File: src/rtl/nn_pkg.sv
// nn_pkg: shared state encoding and data width for the inference sequencer
package nn_pkg;
  localparam int DW = 8;
  typedef enum logic [2:0] {IDLE, NRST, LOAD, FILL, RUN, COLLECT, OUT, ERR} state_t;
endpackage

File: src/rtl/nn_seq_buf.sv
// nn_seq_buf: single-write-port buffer with registered, enable-gated read
module nn_seq_buf import nn_pkg::*; #(
  parameter int DEPTH = 2,
  localparam int AW = DEPTH > 1 ? $clog2(DEPTH) : 1
) (
  input logic clk,
  input logic we,
  input logic [AW-1:0] waddr,
  input logic signed [DW-1:0] wdata,
  input logic re,
  input logic [AW-1:0] raddr,
  output logic signed [DW-1:0] rdata
);
  logic signed [DW-1:0] mem [DEPTH];
  always_ff @(posedge clk) begin
    if (we) mem[waddr] <= wdata;
    if (re) rdata <= mem[raddr];
  end
endmodule

File: src/rtl/nn_sequencer.sv
// nn_sequencer: drives one host-to-network inference with a per-phase timeout
module nn_sequencer import nn_pkg::*; #(
  parameter int N_IN = 2,
  parameter int N_OUT = 1,
  parameter int TMO = 255,
  localparam int IAW = N_IN > 1 ? $clog2(N_IN) : 1,
  localparam int OAW = N_OUT > 1 ? $clog2(N_OUT) : 1,
  localparam int ICW = $clog2(N_IN) + 1,
  localparam int OCW = $clog2(N_OUT) + 1,
  localparam int TW = $clog2(TMO + 1)
) (
  input logic clk,
  input logic rst,
  input logic start,
  input logic in_valid,
  output logic in_ready,
  input logic signed [DW-1:0] in_data,
  output logic net_rst,
  output logic net_fill,
  input logic net_rd,
  input logic [IAW-1:0] net_rd_addr,
  output logic signed [DW-1:0] net_din,
  input logic net_ack_fill,
  output logic net_req,
  input logic net_ack,
  input logic net_out_valid,
  input logic signed [DW-1:0] net_out_data,
  output logic res_valid,
  input logic res_ready,
  output logic signed [DW-1:0] res_data,
  output logic busy,
  output logic done,
  output logic err
);
  state_t state;
  logic [ICW-1:0] icnt;
  logic [OCW-1:0] ocnt, rcnt, rnext;
  logic [TW-1:0] tmr;
  logic in_fire, out_fire, rc_adv, phase_tmo;
  always_comb begin
    in_fire = state == LOAD && in_valid && in_ready;
    out_fire = (state == RUN || state == COLLECT) && net_out_valid && ocnt != OCW'(N_OUT);
    rc_adv = state == OUT && res_ready;
    phase_tmo = tmr == TW'(TMO - 1) && ((state == FILL && !net_ack_fill) || (state == RUN && !net_ack) ||
                (state == COLLECT && ocnt != OCW'(N_OUT)));
    rnext = state != OUT || (rc_adv && rcnt == OCW'(N_OUT - 1)) ? '0 : rcnt + OCW'(rc_adv);
  end
  nn_seq_buf #(.DEPTH(N_IN)) ibuf (
    .clk(clk), .we(in_fire), .waddr(icnt[IAW-1:0]), .wdata(in_data),
    .re(net_rd), .raddr(net_rd_addr), .rdata(net_din)
  );
  // Read address runs one beat ahead so res_data is already registered when res_valid rises
  nn_seq_buf #(.DEPTH(N_OUT)) obuf (
    .clk(clk), .we(out_fire), .waddr(ocnt[OAW-1:0]), .wdata(net_out_data),
    .re(1'b1), .raddr(rnext[OAW-1:0]), .rdata(res_data)
  );
  always_ff @(posedge clk) begin
    if (rst) begin
      state <= IDLE;
      icnt <= '0;
      ocnt <= '0;
      rcnt <= '0;
      tmr <= '0;
      err <= 1'b0;
      done <= 1'b0;
      busy <= 1'b0;
      in_ready <= 1'b0;
      net_fill <= 1'b0;
      net_req <= 1'b0;
      res_valid <= 1'b0;
      net_rst <= 1'b1;
    end else begin
      done <= 1'b0;
      rcnt <= rnext;
      if (state inside {NRST, FILL, RUN, COLLECT}) tmr <= tmr + TW'(1);
      if (in_fire) icnt <= icnt + ICW'(1);
      if (out_fire) ocnt <= ocnt + OCW'(1);
      case (state)
        IDLE: begin
          net_rst <= start;
          if (start) begin
            state <= NRST;
            busy <= 1'b1;
            err <= 1'b0;
            icnt <= '0;
            ocnt <= '0;
            tmr <= '0;
          end
        end
        NRST: if (tmr == TW'(1)) begin
          state <= LOAD;
          net_rst <= 1'b0;
          in_ready <= 1'b1;
        end
        LOAD: if (in_fire && icnt == ICW'(N_IN - 1)) begin
          state <= FILL;
          in_ready <= 1'b0;
          net_fill <= 1'b1;
          tmr <= '0;
        end
        FILL: if (net_ack_fill) begin
          state <= RUN;
          net_fill <= 1'b0;
          net_req <= 1'b1;
          tmr <= '0;
        end
        RUN: if (net_ack) begin
          state <= COLLECT;
          net_req <= 1'b0;
          tmr <= '0;
        end
        COLLECT: if (ocnt == OCW'(N_OUT)) begin
          state <= OUT;
          res_valid <= 1'b1;
        end
        OUT: if (rc_adv && rcnt == OCW'(N_OUT - 1)) begin
          state <= IDLE;
          res_valid <= 1'b0;
          busy <= 1'b0;
          done <= 1'b1;
        end
        ERR: begin
          state <= IDLE;
          net_rst <= 1'b0;
          busy <= 1'b0;
        end
        default: state <= IDLE;
      endcase
      if (phase_tmo) begin
        state <= ERR;
        err <= 1'b1;
        net_rst <= 1'b1;
        net_fill <= 1'b0;
        net_req <= 1'b0;
      end
    end
  end
endmodule

File: config.mk
export PLATFORM = asap7
export DESIGN_NAME = nn_sequencer
export DESIGN_NICKNAME = d
export VERILOG_FILES = /design/src/rtl/nn_pkg.sv /design/src/rtl/nn_seq_buf.sv /design/src/rtl/nn_sequencer.sv
export SDC_FILE = /design/constraint.sdc
export NUM_CORES = 1
export LEC_CHECK = 0
export BUFFER_PORTS_ARGS = -buffer_cell BUFx2_ASAP7_75t_R
export CORE_MARGIN = 1.5
export CORE_UTILIZATION = 50
export CORNER = BC
export DETAILED_ROUTE_END_ITERATION = 8
export GPL_TIMING_DRIVEN = 0
export PLACE_DENSITY = 0.73
export SLEW_MARGIN = 25
export SYNTH_ARGS = -nofsm -noshare
export SYNTH_HDL_FRONTEND = slang
export SYNTH_HIERARCHICAL = 1
export SYNTH_MINIMUM_KEEP_SIZE = 0
export SYNTH_SLANG_ARGS = --single-unit
File: constraint.sdc
# times in ps, capacitances in fF
create_clock -name clk -period 465 [get_ports clk]
set_input_delay 69.75 -clock clk [delete_from_list [all_inputs] [get_ports clk]]
set_output_delay 69.75 -clock clk [all_outputs]
set_load 1 [all_outputs]
==> impl_metrics.csv, run 1 <==
group,metric,value,unit
sta,slew_headroom,0.839,
power,power_density,15000,nW/um^2
route,remaining_drc_errors,0,
setup_path,worstPathMaxFanout,10,
sta,finalHoldViolCount,0,
setup_path,regToRegSetupSlack,219,ps
grt,grtUsagem2,0.132,
placement,gp_congestion,0.526,
status,outcome,"finished clean",
yosys,ys_warn_count,34,
grt,m3_usage,0.119,
setup_path,slowest_stage,"DFFHQNx1",
worst_hold_path,hold_path_class,"input port to register",
setup_path,crit_path_end_kind,"register",
yosys,postSynthAreaPerCell,0.130,um^2
floorplanning,initial_core_util,0.515,
yosys,mappedNetlistArea,41.9,um^2
grt,grt_pass1_vias,2726,
route,wl_per_cell,1.63,um
cts,post-cts-setup-buffers,0,
setup_path,critical_path_arrival,286,ps
cts,clockBufferDepth,2,
setup_path,cp-endpoint,"ibuf/mem[1][5]",
setup_path,startpoint,"state[0]",
floorplanning,die_area,148,um^2
cells_and_area,final_common_cell,"DFFHQNx1",
sta,grt_setup_unrepaired,"no",
sta,tightest_slew,51.4,ps
grt,grt_max_degree,13,
cts,clk_pin_slew,28,ps
placement,io_buffers,47,
sta,period_minus_slack,246,ps
floorplanning,rows,33,
cts,clock_latency,47,ps
power,leakage,32.1,nW
power,peakVddDrop,0.00431,V
route,dr.first_iter.drc_count,60,
cells_and_area,n_antenna_cell,0,
setup_path,cpPeakStageDelay,51,ps
placement,dpl_cell_area,47.2,um^2
cells_and_area,fin_nets,406,
yosys,netlist_instances,322,
sta,fin_setup_tns,0,ps
yosys,syn_nets,348,
setup_path,timing.rr.end,"ibuf/mem[1][5]",
cells_and_area,fillers,479,
cells_and_area,stdcell_area,49.5,um^2
grt,grt_pass1_wl,1210,um
flow_run,drv_cap,0,
floorplanning,coreArea,81.3,um^2
cts,cts_sinks,63,
cts,h-tree-depth,3,
cts,cts_hold_buffers,0,
route,route.m3.wl,337,um
floorplanning,die_h,12.2,um
grt,grt-ovfl-total,0,
route,ant_nets,0,
cts,root_buffer,"BUFx2",
sta,drv_slew,0,
cells_and_area,drive_gt1_frac,0.371,
route,vias,2847,
cells_and_area,multi_input_area,19.1,um^2
cells_and_area,ff_latch_area,18.4,um^2
floorplanning,die_x,12.2,um
setup_path,crit_chain,"INVx1 > BUFx2 > OR5x1 > INVx1 > BUFx4f > NAND2x2 > BUFx4f > NAND2x1 > OA21x2",
route,wl_m2,299,um
cells_and_area,final_cell_mix,"DFFHQNx1, BUFx2, INVx1",
sta,post-route-period-util,0.530,
setup_path,crit_type,"register to register",
route,finalWirelength,737,um
setup_path,r2r_cells,9,
grt,grt.total_usage,0.0620,
sta,fin_skew,4.91,ps
route,via_per_inst,6.31,
sta,finalSetupViolations,0,
grt,m4_usage,0.0297,
sta,fmax,4060,MHz
cts,cts_buffers,9,
grt,grt_most_used_layer,"M2",
route,drtPass1Iterations,4,
cells_and_area,syn_to_final_growth,18.2,%
setup_path,crit_required,504,ps
cts,ctsResizeCount,0,
floorplanning,num_io_pins,50,
setup_path,critPathLaunchType,"register",
route,wl_m4,63,um
cts,tritoncts,"built",
placement,dp_hpwl,554,um
setup_path,r2r-start,"state[0]",
==> final cells by class <==
cell class / count / share of cell area
multi-input combinational: 193 / 0.385
sequential: 63 / 0.371
timing repair buffer: 47 / 0.0692
inverter: 50 / 0.0447
buffer: 15 / 0.0442
clock buffer: 13 / 0.0403
tap: 66 / 0.0389
clock inverter: 3 / 0.00589
tie: 1 / 0.000883
==> worst min-delay path by stage <==
stage | slack, ps | depth (start not counted) | startpoint | end
2_1_floorplan | 35 | 1 | err | err
3_3_place_gp | 38 | 1 | err | err
5_1_grt | 32 | 2 | net_out_data[2] | obuf/mem[0][2]
4_1_cts | 34 | 2 | net_out_data[7] | obuf/mem[0][7]
3_5_place_dp | 37 | 1 | err | err
6_report | 35 | 2 | net_out_data[7] | obuf/mem[0][7]
==> per-layer routing <==
metal	up-vias	part of all wire
M7	-	0
M6	0	0
M5	0	0.049
M4	33	0.085
M3	150	0.46
M2	1481	0.41
M1	1183	-
==> critical path, delay by kind of cell (launching register included) <==
| family | cells | cell delay (ps) |
|---|---|---|
| simple gates | 3 | 63 |
| flops | 1 | 51 |
| compound gates | 1 | 16 |
| buf+inv | 5 | 104 |
==> where the power goes <==
group | switching, mW | total (mW) | internal [mW]
clock network | 0.0842 | 0.201 | 0.117
registers | 0.0243 | 0.300 | 0.275
logic | 0.113 | 0.243 | 0.129
total | 0.222 | 0.743 | 0.522
==> state kept, by name, summed over array words and instances, names as in the netlist <==
signal and count:
res_valid 1, state 3, obuf/rdata 8, net_req 1, obuf/mem 8, tmr 8
ibuf/mem 16, rcnt 1, icnt 2, ocnt 1, net_fill 1, ibuf/rdata 8
busy 1, done 1, net_rst 1, err 1, in_ready 1
==> per-stage QoR <==
stage	setup slack [ps]	utilization	instances	hold WS (ps)	power, mW
5_1_grt	211	0.609	451	31.6	0.765
6_report	219	0.609	451	35.1	0.743
3_5_place_dp	221	0.581	435	37.4	0.551
3_3_place_gp	222	0.581	435	37.7	0.550
4_1_cts	222	0.609	451	33.8	0.746
2_1_floorplan	239	-	322	34.7	0.508
No activity file was read; power rests on OpenSTA's default activity.
==> inputs of run 2 (changes only) <==
--- a/config.mk
+++ b/config.mk
@@ -11,7 +11,7 @@
 export CORNER = BC
 export DETAILED_ROUTE_END_ITERATION = 8
 export GPL_TIMING_DRIVEN = 0
-export PLACE_DENSITY = 0.73
+export PLACE_DENSITY = 0.76
 export SLEW_MARGIN = 25
 export SYNTH_ARGS = -nofsm -noshare
 export SYNTH_HDL_FRONTEND = slang
==> constraint.sdc (replaced) <==
# times in ps, capacitances in fF
create_clock -name clk -period 210 [get_ports clk]
set_input_delay 31.5 -clock clk [delete_from_list [all_inputs] [get_ports clk]]
set_output_delay 31.5 -clock clk [all_outputs]
set_load 1 [all_outputs]
==> run 2 against run 1 <==
- sequential share of layout area decreased by 1.2 points
- wire length increased by 2.7%
- core utilization increased by 2.1 points
- clock power increased by 73%
- sequential cell count unchanged
- register-to-register slack got worse by 220 ps
- die area unchanged
- fmax increased by 19%
==> impl_metrics.csv, run 2 (synthesis results as in run 1) <==
group,metric,value,unit
setup_path,r2r_cells,10,
grt,grt.total_usage,0.0636,
worst_hold_path,hp-start,"rst",
sta,hold_ws,4.28,ps
route,wl_m2,297,um
grt,grt_pass1_wl,1250,um
power,total_power,1.57,mW
sta,post-route-period-util,0.987,
power,leakage,34.0,nW
floorplanning,num_io_pins,50,
status,outcome,"finished clean",
sta,period_minus_slack,207,ps
sta,finalSetupViolations,0,
setup_path,startpoint,"state[2]",
worst_hold_path,hold_path_class,"input port to register",
setup_path,cp.depth,10,
floorplanning,rows,33,
setup_path,r2r-start,"state[2]",
setup_path,crit_type,"register to register",
setup_path,path_buf_inv,6,
setup_path,crit_family,"buffers and inverters",
cts,cts_buffers,9,
setup_path,worstPathMaxFanout,10,
floorplanning,die_h,12.2,um
cts,h-tree-depth,3,
setup_path,crit_chain,"BUFx6f > INVx3 > BUFx6f > OR5x1 > INVx1 > BUFx6f > NAND2x2 > BUFx6f > NAND2x1 > OA21x2",
placement,io_buffers,47,
flow_run,drv_cap,0,
power,power_density,30700,nW/um^2
route,remaining_drc_errors,0,
placement,gp_congestion,0.516,
route,finalWirelength,757,um
cells_and_area,syn_to_final_growth,22.3,%
placement,dp_hpwl,552,um
setup_path,slowest_stage,"DFFHQNx1",
route,ant_nets,0,
sta,fmax,4820,MHz
sta,finalHoldViolCount,0,
floorplanning,initial_core_util,0.515,
cells_and_area,largest_reg_flops,16,
route,via_per_inst,6.16,
cells_and_area,multi_input_area,19.1,um^2
sta,tightest_slew,48.0,ps
cells_and_area,drive_gt1_frac,0.416,
floorplanning,die_area,148,um^2
cts,clockBufferDepth,2,
grt,grt_pass1_vias,2737,
grt,grt_max_degree,11,
route,wl_m4,64,um
setup_path,critPathLaunchType,"register",
sta,slew_headroom,0.850,
route,dr.first_iter.drc_count,96,
cells_and_area,ff_latch_area,18.4,um^2
route,route.m3.wl,356,um
route,vias,2938,
cts,clock_latency,44,ps
setup_path,cp_common_cell,"BUFx6f",
cts,tritoncts,"built",
route,maxUsedRoutingLayer,"M5",
route,drtPass1Iterations,4,
setup_path,critical_path_arrival,245,ps
cells_and_area,fillers,466,
sta,drv_slew,0,
cells_and_area,n_antenna_cell,0,
cells_and_area,stdcell_area,51.2,um^2
cts,cts_sinks,63,
cts,root_buffer,"BUFx2",
floorplanning,die_x,12.2,um
cells_and_area,final_cell_mix,"BUFx2, DFFHQNx1, INVx1",
grt,grt-ovfl-total,0,
cells_and_area,fin_nets,433,
worst_hold_path,hold-path-cell-count,2,
cells_and_area,final_common_cell,"BUFx2",
setup_path,crit_path_end_kind,"register",
sta,fin_skew,3.10,ps
placement,dpl_cell_area,47.3,um^2
route,wl_per_cell,1.59,um
sta,setup_ws,2.64,ps
cells_and_area,largest-register,"ibuf/mem",
placement,preCtsSetupSlack,-18.3,ps
floorplanning,coreArea,81.3,um^2
setup_path,cpPeakStageDelay,45,ps
power,peakVddDrop,0.00702,V
setup_path,crit_required,247,ps
cts,clk_pin_slew,23,ps
run 2: cell types whose count changed in the layout (fill, tap and decap cells not counted):
cell	before	now
BUFx6f	6	9
BUFx24	2	1
INVx6	1	0
BUFx3	0	11
INVx2	0	1
OR3x1	9	8
BUFx12	2	1
OR3x2	0	1
INVx1	49	48
BUFx2	60	76
INVx5	1	0
run 2: area by class of cell:
cell class | count | share of cell area
Multi-Input combinational cell | 193 | 0.373
Clock inverter | 1 | 0.00142
Clock buffer | 14 | 0.0319
Inverter | 50 | 0.0435
Sequential cell | 63 | 0.359
Buffer | 15 | 0.0441
Tie cell | 1 | 0.000854
Tap cell | 66 | 0.0376
Timing Repair Buffer | 74 | 0.110
run 2: metal layers:
layer,global-route usage,vias to the layer above
M1,-,1236
M3,0.121,164
M2,0.140,1497
M7,0,-
M5,0.0281,0
M4,0.0217,41
M6,0,0
run 2: worst paths after layout:
check                                       to  slack, ps
worst min register to register             err         37
worst min-delay path                       err          4
worst max register to register  ibuf/mem[1][6]          3
worst max-delay path            ibuf/mem[1][6]          3
run 2: repair_timing:
| action | CTS | global route |
|---|---|---|
| gates resized for setup | 0 | 1 |
| gates cloned | 0 | 0 |
| hold buffers | 12 | 4 |
| pin swaps | 1 | 1 |
| endpoints found under the setup margin | 8 | 5 |
| endpoints found under the hold margin | 12 | 4 |
| setup buffers | 8 | 3 |
run 2: worst reg2reg max path: cells and delay by family (launching register included):
kind                   cells  stage delay [ps]
AO/OA/AOI/OAI              1               17
buffers and inverters      6               84
flip-flops                 1               45
AND/OR/NAND/NOR            3               55
run 2: power by group:
group / leakage [nW] / internal [mW] / switching, mW / total (mW)
Combinational: 23.0 / 0.304 / 0.259 / 0.564
Clock: 1.34 / 0.183 / 0.164 / 0.347
Sequential: 9.71 / 0.610 / 0.0521 / 0.662
run 2: per-stage QoR:
stage	setup TNS, ps	utilization	instances
2_1_floorplan	-11.9	-	322
3_3_place_gp	-53.1	0.582	435
3_5_place_dp	-52.2	0.582	435
4_1_cts	0	0.623	470
5_1_grt	-0.320	0.630	477
6_report	0	0.630	477
